`src/rtl/muldiv_pkg.sv`:
```
// Shared types for the iterative RV32M multiply/divide unit.
// Holds the operation encoding, FSM states and the HDU latency macro.
`ifndef DATA_SIZE
`define DATA_SIZE 32
`endif
`ifndef MULDIV_LATENCY
`define MULDIV_LATENCY (`DATA_SIZE+2)
`endif

package muldiv_pkg;

  typedef enum logic [2:0] {
    MD_MUL    = 3'd0,
    MD_MULH   = 3'd1,
    MD_MULHSU = 3'd2,
    MD_MULHU  = 3'd3,
    MD_DIV    = 3'd4,
    MD_DIVU   = 3'd5,
    MD_REM    = 3'd6,
    MD_REMU   = 3'd7
  } muldiv_type;

  typedef enum logic [1:0] {
    MD_IDLE,
    MD_PREP,
    MD_CALC,
    MD_DONE
  } muldiv_state;

endpackage

```
`src/rtl/muldiv_step.sv`:
```
// One radix-2 iteration: shift-add multiply or restoring divide step.
// Ports: div_i selects divide, acc_i/acc_o 2W accumulator, opnd_i operand.
module muldiv_step #(
  parameter int DATA_W = 32
) (
  input  logic                  div_i,
  input  logic [2*DATA_W-1:0]   acc_i,
  input  logic [DATA_W-1:0]     opnd_i,
  output logic [2*DATA_W-1:0]   acc_o
);

  logic [DATA_W:0]   sum;
  logic [DATA_W:0]   part;
  logic [DATA_W-1:0] diff;

  always_comb begin
    sum  = {1'b0, acc_i[2*DATA_W-1:DATA_W]}
         + (acc_i[0] ? {1'b0, opnd_i} : '0);
    // remainder shifted left with next dividend bit
    part = {acc_i[2*DATA_W-1:DATA_W], acc_i[DATA_W-1]};
    // result fits W bits whenever part >= divisor
    diff = part[DATA_W-1:0] - opnd_i;
    if (div_i) begin
      if (part >= {1'b0, opnd_i}) begin
        acc_o = {diff, acc_i[DATA_W-2:0], 1'b1};
      end else begin
        acc_o = {part[DATA_W-1:0], acc_i[DATA_W-2:0], 1'b0};
      end
    end else begin
      acc_o = {sum, acc_i[DATA_W-1:1]};
    end
  end

endmodule

```
`src/rtl/muldiv_unit.sv`:
```
// Iterative RV32M multiply/divide unit with start/valid handshake.
// Ports: start/flush/op/rs1/rs2 in; busy, valid pulse, result out.
module muldiv_unit
  import muldiv_pkg::*;
#(
  parameter int DATA_W = `DATA_SIZE,
  parameter int CNT_W  = $clog2(DATA_W)
) (
  input  logic              clk,
  input  logic              rst_n,
  input  logic              start_i,
  input  logic              flush_i,
  input  logic [2:0]        op_i,
  input  logic [DATA_W-1:0] rs1_i,
  input  logic [DATA_W-1:0] rs2_i,
  output logic              busy_o,
  output logic              valid_o,
  output logic [DATA_W-1:0] result_o
);

  localparam int W2 = 2 * DATA_W;

  muldiv_state       state_q, state_d;
  muldiv_type        op_q, op_d;
  logic [DATA_W-1:0] a_q, a_d, b_q, b_d;
  logic [DATA_W-1:0] opnd_q, opnd_d;
  logic [DATA_W-1:0] res_q, res_d;
  logic [W2-1:0]     acc_q, acc_d, step_acc;
  logic [CNT_W-1:0]  cnt_q, cnt_d;
  logic              negm_q, negm_d;
  logic              negr_q, negr_d;

  logic              div_op, sgn_a, sgn_b;
  logic              neg_a, neg_b;
  logic              zero_b, ovf, fast;
  logic [DATA_W-1:0] abs_a, abs_b, fast_res;
  logic [W2-1:0]     prod;
  logic [DATA_W-1:0] quo, rem, calc_res;

  muldiv_step #(.DATA_W(DATA_W)) u_step (
    .div_i  (div_op),
    .acc_i  (acc_q),
    .opnd_i (opnd_q),
    .acc_o  (step_acc)
  );

  assign div_op = op_q[2];
  assign sgn_a  = op_q inside {MD_MULH, MD_MULHSU, MD_DIV, MD_REM};
  assign sgn_b  = op_q inside {MD_MULH, MD_DIV, MD_REM};
  assign neg_a  = sgn_a & a_q[DATA_W-1];
  assign neg_b  = sgn_b & b_q[DATA_W-1];
  assign abs_a  = neg_a ? -a_q : a_q;
  assign abs_b  = neg_b ? -b_q : b_q;

  assign zero_b = (b_q == '0);
  assign ovf    = (op_q inside {MD_DIV, MD_REM})
                & (a_q == {1'b1, {(DATA_W-1){1'b0}}})
                & (b_q == '1);
  assign fast   = div_op & (zero_b | ovf);

  // op_q[1] separates REM/REMU from DIV/DIVU
  always_comb begin
    fast_res = a_q;
    unique case (1'b1)
      zero_b & ~op_q[1]: fast_res = '1;
      zero_b &  op_q[1]: fast_res = a_q;
      ~zero_b & op_q[1]: fast_res = '0;
      default:           fast_res = a_q;
    endcase
  end

  // sign correction applied to the final iteration's output
  assign prod = negm_q ? -step_acc : step_acc;
  assign quo  = negm_q ? -step_acc[DATA_W-1:0]
                       : step_acc[DATA_W-1:0];
  assign rem  = negr_q ? -step_acc[W2-1:DATA_W]
                       : step_acc[W2-1:DATA_W];

  always_comb begin
    calc_res = rem;
    unique case (op_q)
      MD_MUL:                       calc_res = prod[DATA_W-1:0];
      MD_MULH, MD_MULHSU, MD_MULHU: calc_res = prod[W2-1:DATA_W];
      MD_DIV, MD_DIVU:              calc_res = quo;
      MD_REM, MD_REMU:              calc_res = rem;
    endcase
  end

  always_comb begin
    state_d = state_q;
    op_d    = op_q;
    a_d     = a_q;
    b_d     = b_q;
    opnd_d  = opnd_q;
    acc_d   = acc_q;
    cnt_d   = cnt_q;
    negm_d  = negm_q;
    negr_d  = negr_q;
    res_d   = res_q;
    unique case (state_q)
      MD_IDLE, MD_DONE: begin
        state_d = MD_IDLE;
        if (start_i) begin
          state_d = MD_PREP;
          op_d    = muldiv_type'(op_i);
          a_d     = rs1_i;
          b_d     = rs2_i;
        end
      end
      MD_PREP: begin
        // mul: multiplier in low half; div: dividend in low half
        acc_d  = {{DATA_W{1'b0}}, div_op ? abs_a : abs_b};
        opnd_d = div_op ? abs_b : abs_a;
        cnt_d  = CNT_W'(DATA_W - 1);
        negm_d = neg_a ^ neg_b;
        negr_d = neg_a;
        if (fast) begin
          state_d = MD_DONE;
          res_d   = fast_res;
        end else begin
          state_d = MD_CALC;
        end
      end
      MD_CALC: begin
        acc_d = step_acc;
        cnt_d = cnt_q - CNT_W'(1);
        if (cnt_q == '0) begin
          state_d = MD_DONE;
          res_d   = calc_res;
        end
      end
    endcase
    if (flush_i) begin
      state_d = MD_IDLE;
      res_d   = res_q;
    end
  end

  always_ff @(posedge clk or negedge rst_n) begin
    if (!rst_n) begin
      state_q <= MD_IDLE;
      op_q    <= MD_MUL;
      a_q     <= '0;
      b_q     <= '0;
      opnd_q  <= '0;
      acc_q   <= '0;
      cnt_q   <= '0;
      negm_q  <= 1'b0;
      negr_q  <= 1'b0;
      res_q   <= '0;
    end else begin
      state_q <= state_d;
      op_q    <= op_d;
      a_q     <= a_d;
      b_q     <= b_d;
      opnd_q  <= opnd_d;
      acc_q   <= acc_d;
      cnt_q   <= cnt_d;
      negm_q  <= negm_d;
      negr_q  <= negr_d;
      res_q   <= res_d;
    end
  end

  assign busy_o   = (state_q == MD_PREP) | (state_q == MD_CALC);
  assign valid_o  = (state_q == MD_DONE);
  assign result_o = res_q;

endmodule

```
`config.mk`:
```
export PLATFORM = asap7
export DESIGN_NAME = muldiv_unit
export DESIGN_NICKNAME = d
export VERILOG_FILES = /design/src/rtl/muldiv_pkg.sv /design/src/rtl/muldiv_step.sv /design/src/rtl/muldiv_unit.sv
export SDC_FILE = /design/constraint.sdc
export NUM_CORES = 1
export LEC_CHECK = 0
export ABC_AREA = 1
export CORE_MARGIN = 0.75
export CORE_UTILIZATION = 40
export CORNER = BC
export CTS_CLUSTER_DIAMETER = 8
export DETAILED_ROUTE_END_ITERATION = 7
export DONT_BUFFER_PORTS = 1
export MAX_ROUTING_LAYER = M5
export SETUP_SLACK_MARGIN = 40.0
export SYNTH_ARGS = -nofsm -noshare
export SYNTH_HDL_FRONTEND = slang
export SYNTH_SLANG_ARGS = --single-unit
```
`constraint.sdc`:
```
# times in ps, capacitances in fF
create_clock -name clk -period 630 [get_ports clk]
set_input_delay 63 -clock clk [delete_from_list [all_inputs] [get_ports clk]]
set_output_delay 63 -clock clk [all_outputs]
set_load 1 [all_outputs]
```
==> flow_metrics.tcl, run 1 <==
set metrics [dict create \
    outcome "finished, violations left" \
    violations "max-slew violations" \
    routed_via_density 7.66 \
    dieArea_sq_um 1000 \
    maxCapViolations 0 \
    period_share_pct 84.3 \
    core-area_sq_um 903 \
    fin_skew_ps 11.4 \
    synth_cells 3175 \
    clockBufferDepth 3 \
    ys_ff_latch 204 \
    async_reset_ff_share_pct 100 \
    final_core_util_pct 43.6 \
    grt_usage_pct 16.6 \
    drc_errors 0 \
    dpl.hpwl_um 8610 \
    n_antenna_cell 0 \
    fin_crit_ps 531 \
    cts_tree "built" \
    root_buffer "BUFx8" \
    htreeDepth 1 \
    worst_pin_slew_ps 382 \
    synth_most_common_cell "INVx1" \
    rsz0062_at_grt "no" \
    arrival_ps 584 \
    final_max_slew_viol_count 57 \
    hold_ws_ps 4.02 \
    hp-class "in -> async" \
    dpl_cell_area_sq_um 371 \
    synth_flop_cell "DFFASRHQNx1" \
    clk_pin_slew_ps 12 \
    wl_m2_um 4230 \
    worst-setup-path-type "reg -> reg" \
    cp_slowest_cell "NAND2x2" \
    relSlewSlack_pct -19.5 \
    vias 28400 \
    synth_top_area_share_pct 21.2 \
    fmaxAchievable_mhz 1880 \
    top_layer "M5" \
    end_kind "flip-flop" \
    cp-start-kind "flip-flop" \
    synthTopCellsByCount "INVx1, NOR2x1, NAND2x1" \
    setup-tns-final_ps 0 \
    cts_sinks 204 \
    cts_made_buffers 24 \
    synth_area_per_cell_sq_um 0.115 \
    gp_congestion 0.725 \
    die_w_um 31.7 \
    io_pins 105 \
    die-height_um 31.7 \
    synth_top_cell_by_area "DFFASRHQNx1" \
    synth_warnings 1 \
    max_stage_delay_ps 74 \
    areaGrowthSynthToFinish_pct 8.03 \
    grt_overflow 0 \
    wirelength_um 10800 \
    wl_m4_um 1110 \
    drt_iter0_markers 645 \
    port_buffers 0 \
    crit_buf_inv 3 \
    yosysSeqAreaShare_pct 21.2 \
    crit_required_ps 683 \
    hold_viol 0 \
    initial_core_util_pct 40.4 \
    routed-wl-m3_um 5240 \
    grt_pass1_vias 24400 \
    rows 111 \
    cp_cell_sequence "INVx1 > NOR2x1 > AOI21x1 > INVx1 > OAI21x1 > AOI21x1 > OAI21x1 > NAND2x2 > NAND2x2 > NOR2x1 > INVx1 > AOI21x1 > NAND2x1 > NOR2x1 > NAND2x1 > NOR2x1 > NAND2x1 > NAND2x1 > NAND2x1 > NAND2x1 > AOI21x1 > OAI21x1 > NAND2x2" \
    syn_area_sq_um 365 \
    setup_viol 0 \
    grt_first_pass_wirelength_um 15500 \
    n_fill_cell 4783 \
    crit_family "simple AND/OR/NAND/NOR gates" \
    synth.area.top_cells "DFFASRHQNx1, NOR2x1, OAI21x1, NAND2x1, AOI21x1" \
    ys_types 44 \
    clock_latency_ps 77 \
    dr.pass1.iters 4 \
    design_area_sq_um 394 \
    drive_above_1_share_pct 21.8 \
    cp_max_fo 40 \
    wl_per_cell_um 2.91 \
    grt_max_degree 169 \
    ant_nets 0 \
    finish.net_count 3489 \
    worst_path_most_repeated_cell "NAND2x1" \
]
## stage by stage
| stage | setup slack [ps] | std cells |
|---|---|---|
| after detailed placement | 116 | 3528 |
| after global placement | 117 | 3528 |
| after floorplan | 215 | 3378 |
| final | 98.9 | 3712 |
| after CTS | 109 | 3710 |
| after global routing | 80.1 | 3712 |
## state kept, by name (all words and copies together) (netlist names)
register,cells
negm_q,1
result_o,32
negr_q,1
op_q,3
cnt_q,5
b_q,32
a_q,32
opnd_q,32
state_q,2
acc_q,64
## final cells by class
| cell class | instances | area, sq um | share of cell area [%] |
|---|---|---|---|
| multi-input combinational | 2383 | 255 | 64.7 |
| tap | 278 | 8.11 | 2.06 |
| sequential | 204 | 77.3 | 19.6 |
| clock buffer | 30 | 8.27 | 2.10 |
| tie | 204 | 8.92 | 2.27 |
| clock inverter | 14 | 3.66 | 0.929 |
| inverter | 437 | 19.4 | 4.93 |
| timing repair buffer | 162 | 13.2 | 3.35 |
## kinds of logic after synthesis
logic type / after synthesis / synth area share, %
and+or+nand+nor: 1154 / 30.0
DFF: 204 / 21.2
other: 1 / 0.0120
buffers and inverters: 587 / 8.89
xor gates and xnor gates: 191 / 8.42
AOI/OAI and AO/OA: 1034 / 31.3
adders and majority gates: 4 / 0.184
## final timing paths
path	startpoint	end	slack, ps	depth (start not counted)
setup / recovery	acc_q[35]	result_o[25]	99	23
hold / removal	rst_n	result_o[9]	4	2
setup reg to reg	acc_q[35]	result_o[25]	99	23
hold reg to reg	result_o[14]	result_o[14]	39	1
max in group asynchronous	rst_n	acc_q[46]	405	4
min in group clk	rs1_i[18]	a_q[18]	10	3
## cell usage in the layout (no fill, tap or decap), types with 6 or more instances in the layout
cell,count
AND2x2,111
AND3x1,61
AND4x1,12
AO21x1,261
AO221x1,26
AO22x1,38
AOI21x1,243
AOI22x1,11
BUFx16f,24
BUFx2,141
BUFx3,17
DFFASRHQNx1,204
INVx1,418
INVx2,17
NAND2x1,378
NAND2x2,35
NAND3x1,39
NOR2x1,409
NOR2x2,32
NOR3x1,12
OA211x2,10
OA21x2,112
OAI21x1,299
OAI22x1,27
OR2x2,28
OR3x1,7
OR4x1,17
OR5x1,6
TIEHIx1,204
XNOR2x2,48
XOR2x2,138
## per-layer routing
| layer | vias up | track usage [%] |
|---|---|---|
| M1 | 10600 | - |
| M2 | 16100 | 30.8 |
| M3 | 1626 | 25.7 |
| M4 | 144 | 3.70 |
| M5 | 0 | 1.77 |
| M6 | 0 | - |
| M7 | - | - |
## repair_timing
action | in CTS | in global routing
hold buffers | 138 | 0
setup buffers | 0 | 0
hold endpoints to repair | 105 | 0
resized for setup | 0 | 0
Power of run 1 is left out: the tool's default activity adds up to more than one toggle a clock period on the data nets, which glitch-free logic cannot reach.
==> run 2: changes to the inputs <==
--- a/config.mk
+++ b/config.mk
@@ -5,7 +5,7 @@
 export SDC_FILE = /design/constraint.sdc
 export NUM_CORES = 1
 export LEC_CHECK = 0
-export ABC_AREA = 1
+export ABC_AREA = 0
 export CORE_MARGIN = 0.75
 export CORE_UTILIZATION = 40
 export CORNER = BC
==> constraint.sdc (replaced) <==
# times in ps, capacitances in fF
create_clock -name clk -period 500 [get_ports clk]
set_input_delay 50 -clock clk [delete_from_list [all_inputs] [get_ports clk]]
set_output_delay 50 -clock clk [all_outputs]
set_load 1 [all_outputs]
==> run 2 against run 1 <==
The run now ends clean. Fmax is 12% higher. Non-clock buffer count is 260 higher. Register-to-register slack worse by 75 ps. Setup slack worse by 75 ps. Die area is 4.5% lower. Cell count is 6.5% lower. First-iteration DRC count is 40% higher. Worst hold slack worse by 3.1 ps. Count of clock-buffer cells in the layout is 1 higher. Synthesized cell count is 13% lower. Critical path type unchanged.
==> flow_metrics.tcl, run 2 <==
set metrics [dict create \
    outcome "completed" \
    clk_pin_slew_ps 11 \
    crit_path_start "acc_q[0]" \
    worstRegToRegCells 15 \
    synthTopCellsByCount "AO21x1, BUFx2, DFFASRHQNx1" \
    cts_sinks 204 \
    die-height_um 31.0 \
    synth_most_common_cell "AO21x1" \
    synth-compound-area-share_pct 30.5 \
    worst_pin_slew_ps 283 \
    period_share_pct 95.2 \
    initial_core_util_pct 40.5 \
    clockBufferDepth 3 \
    ys_types 51 \
    ys_ff_latch 204 \
    synth_warnings 1 \
    grt_usage_pct 17.5 \
    fin_crit_ps 476 \
    synth.area.top_cells "DFFASRHQNx1, XNOR2x2, AO21x1, NOR2x1, BUFx2" \
    largest_reg_flops 64 \
    rsz0062_at_grt "yes" \
    gp_congestion 0.703 \
    final_max_slew_viol_count 0 \
    port_buffers 0 \
    regMostFlops "acc_q" \
    vdd_drop_max_mv 6.64 \
    design_area_sq_um 398 \
    hold_viol 0 \
    vias 30300 \
    drive_above_1_share_pct 41.6 \
    syn_area_sq_um 347 \
    wl_per_cell_um 3.25 \
    grt_pass1_vias 25800 \
    cp_max_fo 29 \
    grt_max_degree 93 \
    synth_area_per_cell_sq_um 0.126 \
    ant_nets 0 \
    layout_common_cells "AO21x1, BUFx2, DFFASRHQNx1, TIEHIx1, NOR2x1" \
    finish.net_count 3251 \
    async_reset_ff_share_pct 100 \
    drt_iter0_markers 904 \
    setup_viol 0 \
    end_kind "flip-flop" \
    synth-xor-area-share_pct 12.1 \
    crit_required_ps 567 \
    final_core_util_pct 46.4 \
    dpl.hpwl_um 8450 \
    dieArea_sq_um 959 \
    fmaxAchievable_mhz 2100 \
    root_buffer "BUFx8" \
    routed_via_density 8.73 \
    clock_latency_ps 79 \
    synth_flop_cell "DFFASRHQNx1" \
    p_per_area_nw_per_um2 22700 \
    synthSimpleGateAreaFrac_pct 27.0 \
    die_w_um 31.0 \
    layout_commonest_cell "AO21x1" \
    dpl_cell_area_sq_um 361 \
    areaGrowthSynthToFinish_pct 14.7 \
    wirelength_um 11300 \
    grt_first_pass_wirelength_um 16000 \
    synthAdderAreaFrac_pct 1.40 \
    yosysSeqAreaShare_pct 22.3 \
    hp-class "in -> async" \
    cts_tree "built" \
    htreeDepth 1 \
    fin_skew_ps 11.1 \
    leakage_nw 245 \
    synth_cells 2751 \
    synth_top_area_share_pct 22.3 \
    dr.pass1.iters 4 \
    relSlewSlack_pct 11.5 \
    drc_errors 0 \
    synth_top_cell_by_area "DFFASRHQNx1" \
    worst-setup-path-type "reg -> reg" \
    core-area_sq_um 858 \
    io_pins 105 \
    arrival_ps 543 \
    grt_overflow 0 \
    rows 108 \
    cts_made_buffers 27 \
    maxCapViolations 0 \
    synth_comb_area_leader "compound AO/OA/AOI/OAI gates" \
    cp-start-kind "flip-flop" \
    n_antenna_cell 0 \
    worst_r2r_startpoint "acc_q[0]" \
]
-- run 2: cell count changes after synthesis, moves of 80 or more --
cell	change
OR3x1	+80
INVx1	-286
AO21x1	+81
XNOR2x2	+142
OAI21x1	-257
BUFx2	+91
AOI21x1	-169
NAND2x1	-253
NOR2x1	-218
-- run 2: path summary, 6_finish.rpt --
| path | end | slack [ps] |
|---|---|---|
| worst max-delay path | result_o[26] | 24 |
| worst min-delay path | acc_q[42] | 0.9 |
| worst max register to register | result_o[26] | 24 |
| worst min register to register | result_o[4] | 39 |
| max in group asynchronous | acc_q[18] | 397 |
| min in group clk | b_q[31] | 7 |
-- run 2: cell families after synthesis --
logic type	Yosys count
other cells	1
fa+ha+maj	36
buf+inv	362
simple gates	999
flops	204
xor+xnor	262
compound gates	887
-- run 2: through the flow --
step	setup TNS, ps	instances	total power [mW]	setup WS [ps]	hold WS [ps]
after CTS	0	3425	8.70	29.7	0.0707
final	0	3470	9.03	24.2	0.888
after detailed placement	0	3140	7.57	18.4	39.0
after global routing	0	3470	9.23	22.0	2.21
after global placement	0	3140	7.53	20.2	38.5
after floorplan	-458	2954	6.71	-32.6	33.1
-- run 2: worst max-delay path, stage by stage, from the launching register on --
cell and delay (ps):
DFFASRHQNx1 54, BUFx10 26, BUFx10 22, OR5x1 37, AND3x1 22, OA21x2 23, OA221x2 33, OA31x2 22
XNOR2x2 24, AOI211x1 31, AND2x2 37, AND5x2 30, AO21x1 22, XOR2x1 18, AO221x1 22, AO22x2 19
-- run 2: timing repair --
item,CTS,global route
endpoints found under the hold margin,104,0
gates resized for setup,22,32
hold buffers,207,0
setup buffers,26,43
cloned,2,2
pin swaps,29,35
setup endpoints to repair,29,29
-- run 2: area by class of cell --
cell class              count  area [sq um]
clock buffers              31          8.78
clock inverters            19          4.93
fillers                  4239           460
inverters                 134          6.01
multi-input cells        2185           248
flip-flops and latches    204          77.3
well taps                 271          7.90
tie cells                 204          8.92
repair buffers            422          36.0
-- run 2: layer usage --
layer  GRT usage [%]  up-vias  routed length, um
M2              31.8    17100               4100
M4              3.75      257               1340
M1                 -    10600                  -
M3              27.5     2346               5510
M7                 -        -                  0
M6                 -        0                  0
M5              2.38        0                325
-- run 2: report_power, final --
| part | internal (mW) | switching (mW) |
|---|---|---|
| combinational | 3.36 | 3.50 |
| clock | 0.537 | 0.380 |
| sequential | 0.934 | 0.316 |
| total | 4.83 | 4.19 |
(Power assumes the default switching activity.)
==> run 3: changes to the inputs <==
--- a/config.mk
+++ b/config.mk
@@ -9,6 +9,7 @@
 export CORE_MARGIN = 0.75
 export CORE_UTILIZATION = 40
 export CORNER = BC
+export CTS_BUF_LIST = BUFx8_ASAP7_75t_R
 export CTS_CLUSTER_DIAMETER = 8
 export DETAILED_ROUTE_END_ITERATION = 7
 export DONT_BUFFER_PORTS = 1
==> run 3 against run 2 <==
Register-to-register slack got worse by 2 ps. Clock power fell by 32%. Routed wire length fell by 1.2%. Utilization fell by 1.3 points. Largest power group unchanged. Sequential share of layout area rose by 0.58 points.
==> flow_metrics.tcl, run 3 (synthesis gave the netlist of run 2 again) <==
set metrics [dict create \
    outcome "completed" \
    cts_made_buffers 29 \
    cts_sinks 204 \
    layout_commonest_cell "AO21x1" \
    cts_tree "built" \
    die_w_um 31.0 \
    setup-tns-final_ps 0 \
    fmaxAchievable_mhz 2090 \
    core-area_sq_um 858 \
    fin_skew_ps 5.71 \
    layout_common_cells "AO21x1, DFFASRHQNx1, TIEHIx1, NOR2x1, XNOR2x2" \
    whs_path_depth 3 \
    rows 108 \
    cp_slowest_cell "DFFASRHQNx1" \
    leakage_nw 237 \
    root_buffer "BUFx8" \
    regMostFlops "acc_q" \
    vdd_drop_max_mv 6.52 \
    wl_per_cell_um 3.28 \
    hold_viol 0 \
    ant_nets 0 \
    hp-class "in -> reg" \
    grt_usage_pct 17.3 \
    holdPathEnd "b_q[22]" \
    port_buffers 0 \
    dr.pass1.iters 5 \
    stdcell_count 3396 \
    clockBufferDepth 3 \
    setup_viol 0 \
    dp_cells 3140 \
    design_area_sq_um 387 \
    dpl.hpwl_um 8450 \
    dieArea_sq_um 959 \
    clock_latency_ps 69 \
    crit_family "compound AO/OA/AOI/OAI gates" \
    worst-setup-path-type "reg -> reg" \
    r2r_slack_ps 22 \
    period_share_pct 95.6 \
    final_max_slew_viol_count 0 \
    initial_core_util_pct 40.5 \
    worstRegToRegCells 16 \
    routed_via_density 8.78 \
    die-height_um 31.0 \
    clk_pin_slew_ps 14 \
    max_stage_delay_ps 55 \
    crit_buf_inv 2 \
    largest_reg_flops 64 \
    hold_ws_ps 5.00 \
    n_antenna_cell 0 \
    areaGrowthSynthToFinish_pct 11.3 \
    cp_cell_sequence "BUFx10 > BUFx10 > AOI21x1 > OR3x1 > AND3x1 > OA21x2 > OA221x2 > OA31x2 > XNOR2x2 > AOI211x1 > AND2x2 > AND5x2 > AO31x2 > XNOR2x2 > AO221x1 > AO22x2" \
    rsz0062_at_grt "yes" \
    vias 29800 \
    worst_r2r_startpoint "acc_q[0]" \
    dpl_cell_area_sq_um 361 \
    grt_max_degree 93 \
    htreeDepth 1 \
    drt_iter0_markers 906 \
    cp-start-kind "flip-flop" \
    relSlewSlack_pct 21.7 \
    worst_pin_slew_ps 251 \
    r2r_end "result_o[22]" \
    gp_congestion 0.703 \
    final_core_util_pct 45.0 \
    p_per_area_nw_per_um2 22500 \
    grt_pass1_vias 25300 \
    min_from "rs2_i[22]" \
    wirelength_um 11100 \
    cp_max_fo 29 \
    end_kind "flip-flop" \
    grt_first_pass_wirelength_um 15800 \
    fin_crit_ps 478 \
    drc_errors 0 \
    crit_required_ps 551 \
    crit_path_start "acc_q[0]" \
    grt_overflow 0 \
    maxCapViolations 0 \
    arrival_ps 529 \
    finish.net_count 3178 \
    io_pins 105 \
    drive_above_1_share_pct 40.1 \
]
run 3: cell types whose count changed in the layout (fill, tap and decap cells not counted), sizes merged:
cell	change
CKINVDC	-12
BUF	-67
INV	+6
OA211	-1
run 3: report_power, final:
| part | internal [mW] | switching, mW | total [mW] |
|---|---|---|---|
| clock network | 0.354 | 0.269 | 0.623 |
| logic | 3.34 | 3.49 | 6.82 |
| registers | 0.933 | 0.316 | 1.25 |
| total | 4.62 | 4.07 | 8.69 |
run 3: cell type report:
| type | instances | area [sq um] |
|---|---|---|
| Sequential cell | 204 | 77.3 |
| Timing Repair Buffer | 348 | 30.5 |
| Tap cell | 271 | 7.90 |
| Fill cell | 4313 | 472 |
| Clock inverter | 13 | 1.15 |
| Tie cell | 204 | 8.92 |
| Inverter | 134 | 6.02 |
| Multi-Input combinational cell | 2184 | 248 |
| Clock buffer | 38 | 6.65 |
run 3: worst max-delay path by stage:
stage                   endpoint  slack, ps  cells after the start
global route        result_o[21]         22                     16
floorplan           result_o[27]        -33                     23
detailed placement  result_o[30]         18                     15
global placement    result_o[25]         20                     15
finish              result_o[22]         22                     16
CTS                 result_o[21]         28                     16
run 3: timing repair:
item | in CTS | in global routing
hold endpoints to repair | 99 | 0
pin swaps | 25 | 46
setup buffers | 25 | 36
cloned | 1 | 3
resized for setup | 17 | 42
hold buffers | 140 | 0
endpoints found under the setup margin | 27 | 30
run 3: metal layers:
| layer | wire length (um) | global-route usage (%) |
|---|---|---|
| M7 | 0 | - |
| M6 | 0 | - |
| M5 | 308 | 2.34 |
| M4 | 1300 | 3.64 |
| M3 | 5420 | 27.0 |
| M2 | 4110 | 31.8 |
run 3: metrics by stage:
| step | power [mW] | setup WS (ps) |
|---|---|---|
| after floorplan | 6.71 | -32.6 |
| after global placement | 7.53 | 20.2 |
| after detailed placement | 7.57 | 18.4 |
| after CTS | 8.39 | 28.1 |
| after global routing | 8.89 | 22.4 |
| final | 8.69 | 21.8 |
run 3: tightest hold or removal path: stages:
cell	delay, ps
BUFx2	10
AO21x1	13
BUFx2	12
